$ cat src/rtl/data_c_pipe_sync_stage.sv
// Registered valid/ready pipeline slice with a skid register; a side-band word
// travels with each stream beat. Forward and backward paths are both registered.
module data_c_pipe_sync_stage #(
  parameter int INF_DSIZE = 32,
  parameter int DSIZE     = 32
) (
  input  logic                 clock,
  input  logic                 rst_n,
  input  logic                 in_inf_valid,
  input  logic [INF_DSIZE-1:0] in_inf_data,
  output logic                 in_inf_ready,
  input  logic [DSIZE-1:0]     in_data,
  output logic                 out_inf_valid,
  output logic [INF_DSIZE-1:0] out_inf_data,
  input  logic                 out_inf_ready,
  output logic [DSIZE-1:0]     out_data
);

  logic                 m_valid_r, m_valid_s;
  logic [INF_DSIZE-1:0] m_data_r, m_data_s;
  logic [DSIZE-1:0]     m_side_r, m_side_s;
  logic                 s_valid_r, s_valid_s;
  logic [INF_DSIZE-1:0] s_data_r, s_data_s;
  logic [DSIZE-1:0]     s_side_r, s_side_s;
  logic                 ready_r;
  logic                 in_xfer_s;
  logic                 out_xfer_s;

  assign in_xfer_s  = in_inf_valid & ready_r;
  assign out_xfer_s = m_valid_r & out_inf_ready;

  // Next-state selection: skid drains first so arrival order is preserved.
  always_comb begin
    m_valid_s = m_valid_r;
    m_data_s  = m_data_r;
    m_side_s  = m_side_r;
    s_valid_s = s_valid_r;
    s_data_s  = s_data_r;
    s_side_s  = s_side_r;
    if (!m_valid_r || out_xfer_s) begin
      if (s_valid_r) begin
        m_valid_s = 1'b1;
        m_data_s  = s_data_r;
        m_side_s  = s_side_r;
        if (in_xfer_s) begin
          s_valid_s = 1'b1;
          s_data_s  = in_inf_data;
          s_side_s  = in_data;
        end else begin
          s_valid_s = 1'b0;
        end
      end else if (in_xfer_s) begin
        m_valid_s = 1'b1;
        m_data_s  = in_inf_data;
        m_side_s  = in_data;
      end else begin
        m_valid_s = 1'b0;
      end
    end else if (in_xfer_s) begin
      s_valid_s = 1'b1;
      s_data_s  = in_inf_data;
      s_side_s  = in_data;
    end else begin
      s_valid_s = s_valid_r;
    end
  end

  // State registers; ready is kept separate so it stays low throughout reset.
  always_ff @(posedge clock or negedge rst_n) begin
    if (!rst_n) begin
      m_valid_r <= 1'b0;
      m_data_r  <= '0;
      m_side_r  <= '0;
      s_valid_r <= 1'b0;
      s_data_r  <= '0;
      s_side_r  <= '0;
      ready_r   <= 1'b0;
    end else begin
      m_valid_r <= m_valid_s;
      m_data_r  <= m_data_s;
      m_side_r  <= m_side_s;
      s_valid_r <= s_valid_s;
      s_data_r  <= s_data_s;
      s_side_r  <= s_side_s;
      ready_r   <= ~s_valid_s;
    end
  end

  assign in_inf_ready  = ready_r;
  assign out_inf_valid = m_valid_r;
  assign out_inf_data  = m_data_r;
  assign out_data      = m_side_r;

endmodule

$ cat config.mk
export PLATFORM = asap7
export DESIGN_NAME = data_c_pipe_sync_stage
export DESIGN_NICKNAME = d
export VERILOG_FILES = /design/src/rtl/data_c_pipe_sync_stage.sv
export SDC_FILE = /design/constraint.sdc
export NUM_CORES = 1
export LEC_CHECK = 0
export ABC_AREA = 1
export BUFFER_PORTS_ARGS = -buffer_cell BUFx4_ASAP7_75t_R
export CAP_MARGIN = 20
export CORE_MARGIN = 1.5
export CORE_UTILIZATION = 55
export CORNER = TC
export CTS_CLUSTER_SIZE = 10
export DETAILED_ROUTE_END_ITERATION = 8
export PLACE_DENSITY = 0.82
export SETUP_SLACK_MARGIN = 15.0
export SLEW_MARGIN = 20
export SYNTH_ARGS = -nofsm -noshare
export SYNTH_HDL_FRONTEND = slang
export SYNTH_SLANG_ARGS = --single-unit
$ cat constraint.sdc
# times in ps, capacitances in fF
create_clock -name clock -period 242 [get_ports clock]
set_input_delay 12.1 -clock clock [delete_from_list [all_inputs] [get_ports clock]]
set_output_delay 12.1 -clock clock [all_outputs]
set_load 5 [all_outputs]
# After elaboration in Yosys (flattened, before gate mapping)
# Cells that the tools add are included.
classes:
  add_sub_neg: 0
  mul: 0
  div_mod_pow: 0
  magnitude_cmp: 0
  eq_ne: 1
  n_shift: 0
  mux: 15
  n_bitwise: 3
  reduce_logical: 4
ops:
  columns: ["cell", "n"]
  rows:
  - ["32-bit two-way mux", 10]
  - ["1-bit two-way mux", 5]
  - ["1-bit AND", 2]
  - ["2-bit != test (second input constant)", 1]
  - ["2-bit AND reduction", 1]
  - ["2-bit nonzero test", 1]
  - ["1-bit zero test", 1]
  - ["1-bit logical OR", 1]
  - ["1-bit inverter", 1]
totals:
  reg_bits: 131
  latch_bits: 0
  ram_bits: 0
  mem_bits_ro: 0
  in_bits: 68
  elab_cells: 30
  memories: 0

# Logic depth before layout (Yosys ltp)
# Gate-level depths: netlist (run 1).
depth:
  ltp_word: 5
  mapped_depth: 7

# Worst setup path before layout (run 1)
# Ideal clock, no wire load.
synth_path:
  kind: "reg2reg"
  start: "reg m_valid_r (netlist: out_inf_valid)"
  end: "reg m_side_r[0] (netlist: out_data[0])"
  setup_time_ps: 23.9
  t_arrival_ps: 185.8
  t_required_ps: 218.1
  slack_ps: 32.3
  stages_incl_launch_ff: 7
  synth_period_minus_slack_ps: 209.7
  cell_sequence: "DFFASRHQNx1 -> NOR2x1 -> INVx2 -> OAI21x1 -> BUFx4f -> BUFx6f -> OAI21x1"
synth_between:
  elab_chain_len: 3
synth_rtl:
  columns: ["item", "line_no", "text"]
  rows:
  - ["start: declaration", "19", "logic m_valid_r, m_valid_s;"]
  - ["start signal: assignment", "79", "m_valid_r <= m_valid_s;"]
  - ["1-bit AND / 1-bit zero test (equally long branches)", "30, 40", null]
  - ["1-bit logical OR *", "40", "if (!m_valid_r || out_xfer_s) begin"]
  - ["2-bit AND reduction (no source line) *", null, null]
  - ["end signal: assignment", "81", "m_side_r <= m_side_s;"]
  - ["end: declaration", "21", "logic [DSIZE-1:0] m_side_r, m_side_s;"]
# Every way passes the cells marked *; elsewhere a longest branch is shown, timed or not.
# A chain may end at the register's enable or synchronous reset.

# Worst setup path in the final report (run 1)
layout_path:
  start: "reg s_valid_r"
  end: "reg m_side_r[25] (netlist: out_data[25])"
layout_between:
  elab_chain_len: 2
layout_rtl:
  columns: ["item", "line_no", "text"]
  rows:
  - ["start: declaration", "22", "logic s_valid_r, s_valid_s;"]
  - ["start signal: assignment", "82", "s_valid_r <= s_valid_s;"]
  - ["2-bit nonzero test (no source line)", null, null]
  - ["2-bit AND reduction (no source line)", null, null]
# Parallel ways exist; a longest one is shown, timed or not.

==> impl_metrics.yaml, run 1 <==
outcome:
  status: "finished, violations left"
  violations: "setup timing"
cts:
  clock_path_buffers: 2
  htree_levels: 4
  cts-root-buf: "BUFx4"
  cts_sinks: 131
  cts_made_buffers: 17
  cts_tree: "built"
  clkLatencyLatePin_ps: 82
  cts.reportedPaths.clkPinSlew_ps: 14
floorplanning:
  die_h_um: 17.1
  row_count: 51
  die_w_um: 17.1
  coreArea_um2: 193
  initial_core_util_pct: 56.3
  die_area_um2: 291
  pin_count: 134
setup_path:
  cpPeakStageDelay_ps: 68
  critPathSlowestCell: "DFFASRHQNx1"
  crit_path_end_kind: "register"
  crit_family: "flip-flops"
  crit_buf_inv: 2
  crit_type: "register to register"
  worstPathArrival_ps: 336
  path_cells: "BUFx6f, BUFx24, NAND2x1, OA21x2, OAI21x1"
  start_kind: "register"
  required_ps: 316
  crit_fanout: 65
sta:
  min_period_over_period_pct: 108
  timing.final.ws_setup_ps: -19.7
  finalMaxSlewViolations: 0
  finClkSkew_ps: 4.38
  period_minus_slack_ps: 262
  setup_viol: 33
  timing.slew.headroom_pct: 47.5
  hold-worst-slack_ps: 2.23
  hold_viol: 0
  worst_slew_pin_slew_ps: 168
  max_freq_mhz: 3820
  final.setup.tns_ps: -302
  rsz0062_at_grt: "yes"
place:
  numPortBuffers: 133
  post_dp_cell_area_um2: 128
  gp_congestion: 0.543
  hpwl_mm: 1.37
synthesis:
  netlist_area_um2: 109
  yosysWarningCount: 1
  syn_inst: 722
  yosys.cell_types.count: 16
  avgSynthCellArea_um2: 0.151
  ys_seq_elements: 131
  synth_seq_area_share_pct: 45.6
cells_and_area:
  drive_gt1_share_pct: 39.0
  nNetsFinal: 1226
  final_common_cell: "BUFx2"
  n_antenna_cell: 0
  regArea_um2: 49.7
  design_area_um2: 151
  multi_input_area_um2: 49.7
  fill_cells: 855
  final_cell_mix: "189 x BUFx2, 134 x BUFx4, 131 x OAI21x1, 131 x DFFASRHQNx1, 131 x TIEHIx1"
  area_growth_pct: 38.6
pwr:
  power.total_uw: 4310
  p_leak_uw: 0.107
  peakVddDrop_uv: 10300
  power_density_nw_per_um2: 28600
grt:
  grt_pass1_vias: 7705
  grt_max_degree: 130
  grt_pass1_wl_mm: 3.76
  grt_usage_pct: 9.89
  grt-ovfl-total: 0
detailed_routing:
  drtPass1Iterations: 3
  avgRoutedWirePerCell_um: 1.99
  routed_wl_mm: 2.53
  drt_iter0_drc: 192
  via_per_inst: 6.69
  via_count: 8511
  drc: 0
  postRouteAntennaNets: 0
flow_run:
  drv_cap: 0
min_path:
  min_path_type: "primary input to register"
## sequential cells by signal (all words and copies together) (netlist names)
name           cells
in_inf_ready       1
s_valid_r          1
out_data          32
s_data_r          32
out_inf_valid      1
out_inf_data      32
s_side_r          32
## area by class of cell
class	instances	area share [%]
inverter	70	2.07
multi-input combinational	456	32.9
sequential	131	32.9
clock buffer	27	3.33
tie	131	3.80
clock inverter	5	0.271
tap	102	1.97
timing repair buffer	351	22.7
## final timing paths
kind | start | to | slack [ps] | cells after the start
setup / recovery | s_valid_r$_DFF_PN0_ | out_data[25]$_DFFE_PN0P_ | -20 | 5
hold / removal | in_data[6] | s_side_r[6]$_DFFE_PN0P_ | 2 | 5
setup reg to reg | s_valid_r$_DFF_PN0_ | out_data[25]$_DFFE_PN0P_ | -20 | 5
hold reg to reg | out_data[24]$_DFFE_PN0P_ | out_data[24]$_DFFE_PN0P_ | 64 | 3
max in group asynchronous | rst_n | out_inf_data[5]$_DFFE_PN0P_ | 161 | 5
min in group asynchronous | rst_n | out_inf_data[2]$_DFFE_PN0P_ | 6 | 5
## report_power, final
| group | leakage, uW | switching [uW] | internal, uW | total, uW |
|---|---|---|---|---|
| sequential | 0.0222 | 138 | 1070 | 1210 |
| clock | 0.00781 | 258 | 428 | 686 |
| combinational | 0.0768 | 1410 | 1000 | 2410 |
## worst min-delay path: cells and delay by family
kind                   cells  cell delay [ps]
buffers and inverters      3               59
AND/OR/NAND/NOR            2               26
## per-layer routing
| metal | vias up | routed length [um] | track usage, % |
|---|---|---|---|
| M1 | 3107 | - | - |
| M2 | 4601 | 809 | 21.7 |
| M3 | 709 | 1280 | 20.5 |
| M4 | 94 | 345 | 3.11 |
| M5 | 0 | 95 | 3.02 |
| M6 | 0 | 0 | 0 |
| M7 | - | 0 | 0 |
## Yosys cell counts, drive strengths merged
cell	count	share of area, %
AO21	64	5.1
AOI21	1	0.11
BUF	64	6.1
DFFASRHQN	131	46
INV	70	2.9
NAND2	130	10
NAND3	64	9.4
NOR2	2	0.21
OA21	64	6.0
OAI21	131	14
TIEHI	1	0.040
## metrics by stage
stage | cells | utilization, % | setup WS, ps
floorplan | 852 | - | 32.3
global placement | 1038 | 66.1 | 6.61
detailed placement | 1038 | 66.1 | 2.59
CTS | 1244 | 75.5 | 13.9
global route | 1273 | 78.0 | -16.9
finish | 1273 | 78.0 | -19.7
## repair_timing
item,CTS,global route
pin swaps,0,7
hold buffers,173,14
setup buffers,1,5
hold endpoints to repair,167,14
endpoints found under the setup margin,95,126
gates resized for setup,2,26
gates cloned,0,10
## cell families (layout without fill, tap and decap cells)
family | count (synthesis) | in the layout | synth area share (%)
DFF | 131 | 131 | 45.6
other | 1 | 131 | 0.0402
and+or+nand+nor | 196 | 196 | 20.1
buffers and inverters | 134 | 453 | 8.95
AOI/OAI and AO/OA | 260 | 260 | 25.3
Note: power is estimated with default switching activity, not from simulation.
==> inputs of run 2 (changes only) <==
--- a/config.mk
+++ b/config.mk
@@ -11,6 +11,7 @@
 export CORE_MARGIN = 1.5
 export CORE_UTILIZATION = 55
 export CORNER = TC
+export CTS_BUF_LIST = BUFx8_ASAP7_75t_R
 export CTS_CLUSTER_SIZE = 10
 export DETAILED_ROUTE_END_ITERATION = 8
 export PLACE_DENSITY = 0.82
==> impl_metrics.yaml, run 2 (same netlist as run 1, synthesis figures left out) <==
setup_path:
  regToRegSetupSlack_ps: -7
  r2r_cells: 4
  r2r-end: "s_data_r[30]$_DFFE_PN0P_"
  worstPathArrival_ps: 291
  path_cells: "NOR2x2, BUFx24, AO21x1, NAND2x1"
  crit_type: "register to register"
  required_ps: 284
  critPathSlowestCell: "DFFASRHQNx1"
  crit_buf_inv: 1
  crit_fanout: 53
  cpPeakStageDelay_ps: 70
  crit_family: "flip-flops"
  reg2reg_from: "in_inf_ready$_DFF_PN0_"
  crit_path_end_kind: "register"
  start_kind: "register"
place:
  gp_congestion: 0.543
  dp_cells: 1038
  numPortBuffers: 133
  post_dp_cell_area_um2: 128
  hpwl_mm: 1.37
floorplanning:
  die_h_um: 17.1
  die_w_um: 17.1
  die_area_um2: 291
  row_count: 51
  initial_core_util_pct: 56.3
  pin_count: 134
  coreArea_um2: 193
sta:
  hold-worst-slack_ps: 1.29
  finalMaxSlewViolations: 0
  timing.final.ws_setup_ps: -7.47
  hold_viol: 0
  timing.slew.headroom_pct: 46.2
  max_freq_mhz: 4010
  finClkSkew_ps: 3.86
  worst_slew_pin_slew_ps: 172
  min_period_over_period_pct: 103
  rsz0062_at_grt: "yes"
  period_minus_slack_ps: 249
  setup_viol: 18
detailed_routing:
  drtPass1Iterations: 4
  postRouteAntennaNets: 0
  drt_iter0_drc: 168
  drc: 0
  wl_m2_um: 796
  via_per_inst: 6.75
  avgRoutedWirePerCell_um: 1.96
  wl_m4_um: 255
  via_count: 7815
  dr_wl_m3_mm: 1.14
  routed_wl_mm: 2.27
pwr:
  peakVddDrop_uv: 9960
  intPower_uw: 2360
  switching_share_pct: 42.9
  p_leak_uw: 0.0976
  power_frac_clock_pct: 13.3
  seq_power_share_pct: 29.1
  combPwrFrac_pct: 57.6
  p_sw_uw: 1780
  power_density_nw_per_um2: 29200
  power.total_uw: 4140
grt:
  grt-ovfl-total: 0
  grt_usage_pct: 9.08
  grt_max_degree: 130
  grt_pass1_wl_mm: 3.46
  grt_pass1_vias: 7130
cells_and_area:
  drive_gt1_share_pct: 33.0
  finalNonFillerCells: 1158
  post-route-util_pct: 73.4
  final_cell_mix: "133 x BUFx4, 131 x OAI21x1, 131 x DFFASRHQNx1, 131 x TIEHIx1, 116 x NAND2x1"
  design_area_um2: 142
  n_antenna_cell: 0
  area_growth_pct: 30.4
  final_common_cell: "BUFx4"
  nNetsFinal: 1111
outcome:
  violations: "setup timing"
  status: "finished, violations left"
min_path:
  min-delay-start: "in_inf_data[21]"
  min_to: "s_data_r[21]$_DFFE_PN0P_"
  min_path_type: "primary input to register"
  worst_hold_path.num_cells: 4
cts:
  cts-root-buf: "BUFx8"
  cts.reportedPaths.clkPinSlew_ps: 16
  cts_tree: "built"
  clkLatencyLatePin_ps: 63
  htree_levels: 4
  cts_sinks: 131
  clock_path_buffers: 2
  cts_made_buffers: 17
flow_run:
  drv_cap: 0
## run 2: layout make-up
class / count / area, um2
fill: 925 / 51.4
multi-input combinational: 456 / 50.2
sequential: 131 / 49.7
timing repair buffer: 236 / 25.8
tie: 131 / 5.73
clock buffer: 21 / 3.67
inverter: 70 / 3.12
tap: 102 / 2.97
clock inverter: 11 / 0.729
## run 2: power by group through the flow
stage | Sequential, uW | Clock, uW | Combinational [uW]
CTS | 1200 | 556 | 2200
finish | 1210 | 552 | 2390
global route | 1220 | 575 | 2490
floorplan | 1200 | 0 | 1820
detailed placement | 1220 | 0 | 2170
global placement | 1220 | 0 | 2150
## run 2: timing repair
item	in CTS	in global routing
pin swaps	0	25
hold buffers	71	0
resized for setup	2	53
hold endpoints to repair	166	0
endpoints found under the setup margin	89	119
cloned	0	11
setup buffers	1	6
## run 2: through the flow
| step | setup TNS [ps] | worst slack, ps |
|---|---|---|
| finish | -54.5 | -7.47 |
| CTS | 0 | 11.2 |
| global placement | 0 | 6.61 |
| detailed placement | 0 | 2.59 |
| floorplan | 0 | 32.3 |
| global route | -50.2 | -7.51 |
## run 2: worst max-delay path by stage
stage	startpoint	to	slack (ps)	cells past startpoint
2_1_floorplan	out_inf_valid$_DFFE_PN0P_	out_data[0]$_DFFE_PN0P_	32	6
3_3_place_gp	s_valid_r$_DFF_PN0_	in_inf_ready$_DFF_PN0_	7	5
3_5_place_dp	s_valid_r$_DFF_PN0_	s_data_r[8]$_DFFE_PN0P_	3	4
4_1_cts	out_inf_valid$_DFFE_PN0P_	out_data[6]$_DFFE_PN0P_	11	5
5_1_grt	in_inf_ready$_DFF_PN0_	s_data_r[27]$_DFFE_PN0P_	-8	4
6_report	in_inf_ready$_DFF_PN0_	s_data_r[30]$_DFFE_PN0P_	-7	4
## run 2: metal layers
metal  GRT usage, %  vias up  part of all wire, %
M7                0        -                    0
M3             18.0      541                   50
M2             21.3     4308                   35
M4             2.91       89                   11
M1                -     2877                    -
M6                0        0                    0
M5             2.44        0                  3.5
## run 2: worst min-delay path: stages
cell,delay (ps)
BUFx2,15
BUFx4,25
NAND3x1,16
NAND2x1,10
==> inputs of run 3 (changes only) <==
--- a/config.mk
+++ b/config.mk
@@ -5,7 +5,6 @@
 export SDC_FILE = /design/constraint.sdc
 export NUM_CORES = 1
 export LEC_CHECK = 0
-export ABC_AREA = 1
 export BUFFER_PORTS_ARGS = -buffer_cell BUFx4_ASAP7_75t_R
 export CAP_MARGIN = 20
 export CORE_MARGIN = 1.5
@@ -14,7 +13,7 @@
 export CTS_BUF_LIST = BUFx8_ASAP7_75t_R
 export CTS_CLUSTER_SIZE = 10
 export DETAILED_ROUTE_END_ITERATION = 8
-export PLACE_DENSITY = 0.82
+export PLACE_DENSITY = 0.83
 export SETUP_SLACK_MARGIN = 15.0
 export SLEW_MARGIN = 20
 export SYNTH_ARGS = -nofsm -noshare
==> impl_metrics.yaml, run 3 <==
outcome:
  status: "finished, violations left"
  violations: "setup timing"
floorplanning:
  row_count: 47
  die_area_um2: 257
  die_w_um: 16.0
  pin_count: 134
  initial_core_util_pct: 56.7
  die_h_um: 16.0
  coreArea_um2: 164
synthesis:
  synth-main-ff-cell: "DFFASRHQNx1"
  avgSynthCellArea_um2: 0.146
  yosysMostFrequentCell: "DFFASRHQNx1"
  synth_area_leaders: "DFFASRHQNx1 53%, NOR2x1 12%, AO21x1 7.3%"
  netlist_area_um2: 93.2
  syn_inst: 638
  yosys.cell_types.count: 18
  yosysWarningCount: 1
  ys_seq_elements: 131
  synth_top_area_cell: "DFFASRHQNx1"
  synthArstFlopShare_pct: 100
  yosys-top-cells-count: "131 x DFFASRHQNx1, 129 x NOR2x1, 78 x AO21x1"
  synth_seq_area_share_pct: 53.3
  yosys.area.top_type_share_pct: 53.3
detailed_routing:
  routed_wl_mm: 2.19
  via_count: 7432
  drtPass1Iterations: 5
  wl_m4_um: 277
  drt_iter0_drc: 239
  postRouteAntennaNets: 0
  drc: 0
  wl_m2_um: 731
  avgRoutedWirePerCell_um: 1.92
  via_per_inst: 6.51
  dr_wl_m3_mm: 1.12
cells_and_area:
  area_growth_pct: 43.5
  finalNonFillerCells: 1141
  design_area_um2: 134
  drive_gt1_share_pct: 47.9
  nNetsFinal: 1102
  final_cell_mix: "134 x BUFx4, 134 x BUFx2, 131 x DFFASRHQNx1, 131 x TIEHIx1, 78 x AO21x1"
  n_antenna_cell: 0
  fill_cells: 684
setup_path:
  start_kind: "register"
  required_ps: 285
  cpPeakStageDelay_ps: 67
  critPathSlowestCell: "DFFASRHQNx1"
  crit_type: "register to register"
  worstPathArrival_ps: 308
  crit_fanout: 54
  path_cells: "NOR2x2, OA211x2, BUFx24, NOR2x1, AO21x2"
  crit_path_end_kind: "register"
sta:
  timing.final.ws_setup_ps: -22.8
  setup_viol: 21
  max_freq_mhz: 3780
  finalMaxSlewViolations: 0
  rsz0062_at_grt: "yes"
  period_minus_slack_ps: 265
  timing.slew.headroom_pct: 49.2
  finClkSkew_ps: 3.83
  worst_slew_pin_slew_ps: 163
  hold_viol: 0
  final.setup.tns_ps: -336
  min_period_over_period_pct: 109
pwr:
  peakVddDrop_uv: 7960
  p_leak_uw: 0.0973
  power.total_uw: 4150
  power_density_nw_per_um2: 31100
grt:
  grt_max_degree: 66
  grt_usage_pct: 9.97
  grt_pass1_wl_mm: 3.41
  grt_pass1_vias: 6881
  grt-ovfl-total: 0
flow_run:
  drv_cap: 0
cts:
  cts.reportedPaths.clkPinSlew_ps: 16
  cts_tree: "built"
  cts-root-buf: "BUFx8"
  htree_levels: 4
  cts_made_buffers: 17
  clkLatencyLatePin_ps: 62
  cts_sinks: 131
  clock_path_buffers: 2
place:
  post_dp_cell_area_um2: 113
  dp_cells: 966
  hpwl_mm: 1.37
  pre_cts_ws_ps: 8.78
  numPortBuffers: 133
  gp_congestion: 0.594
min_path:
  min_path_type: "primary input to async pin"
[run 3: final timing paths]
path,slack (ps),startpoint,depth (start not counted),end
max,-23,out_inf_valid$_DFFE_PN0P_,5,s_side_r[1]$_DFFE_PN0P_
min,12,rst_n,4,s_data_r[18]$_DFFE_PN0P_
max reg2reg,-23,out_inf_valid$_DFFE_PN0P_,5,s_side_r[1]$_DFFE_PN0P_
min reg2reg,72,out_data[11]$_DFFE_PN0P_,2,out_data[11]$_DFFE_PN0P_
max in group asynchronous,164,rst_n,4,out_inf_data[7]$_DFFE_PN0P_
min in group clock,13,in_inf_data[3],4,s_data_r[3]$_DFFE_PN0P_
[run 3: layout make-up]
cell class | instances | area [um2] | area share, %
repair buffers | 295 | 28.9 | 21.6
multi-input cells | 390 | 39.1 | 29.3
flip-flops and latches | 131 | 49.7 | 37.1
tie cells | 131 | 5.73 | 4.28
clock inverters | 10 | 0.671 | 0.501
inverters | 68 | 3.02 | 2.26
clock buffers | 22 | 3.85 | 2.88
well taps | 94 | 2.74 | 2.05
[run 3: cell families after synthesis]
group                  after synthesis  share of synthesized area [%]
AO/OA/AOI/OAI                      196                           20.3
other                                1                         0.0469
flip-flops                         131                           53.3
buffers and inverters              116                           8.12
AND/OR/NAND/NOR                    194                           18.3
[run 3: through the flow]
stage / hold WS (ps) / util, %
after floorplan: -9.06 / -
after global routing: 10.1 / 81.3
after CTS: 0.111 / 77.5
after global placement: 30.4 / 69.0
final: 12.4 / 81.3
after detailed placement: 30.3 / 69.0
[run 3: timing repair]
item | in CTS | in global routing
endpoints found under the setup margin | 96 | 128
hold buffers | 127 | 7
endpoints found under the hold margin | 99 | 7
setup buffers | 1 | 3
resized for setup | 2 | 95
pin swaps | 0 | 60
cloned | 0 | 5
[run 3: power breakdown]
| part | leakage (uW) | internal [uW] | switching [uW] |
|---|---|---|---|
| sequential | 0.0234 | 1130 | 240 |
| clock | 0.00592 | 319 | 241 |
| combinational | 0.0681 | 1120 | 1110 |
| total | 0.0973 | 2570 | 1590 |
[run 3: per-layer routing]
metal  GRT usage, %  part of all wire [%]
M7                0                     0
M6                0                     0
M5             2.80                   2.9
M4             3.30                    13
M3             20.0                    51
M2             22.7                    33
[run 3: critical path, delay by kind of cell, from the launching register on]
family	cells	cell delay (ps)
AO/OA/AOI/OAI	2	69
flip-flops	1	67
AND/OR/NAND/NOR	2	40
buffers and inverters	1	36
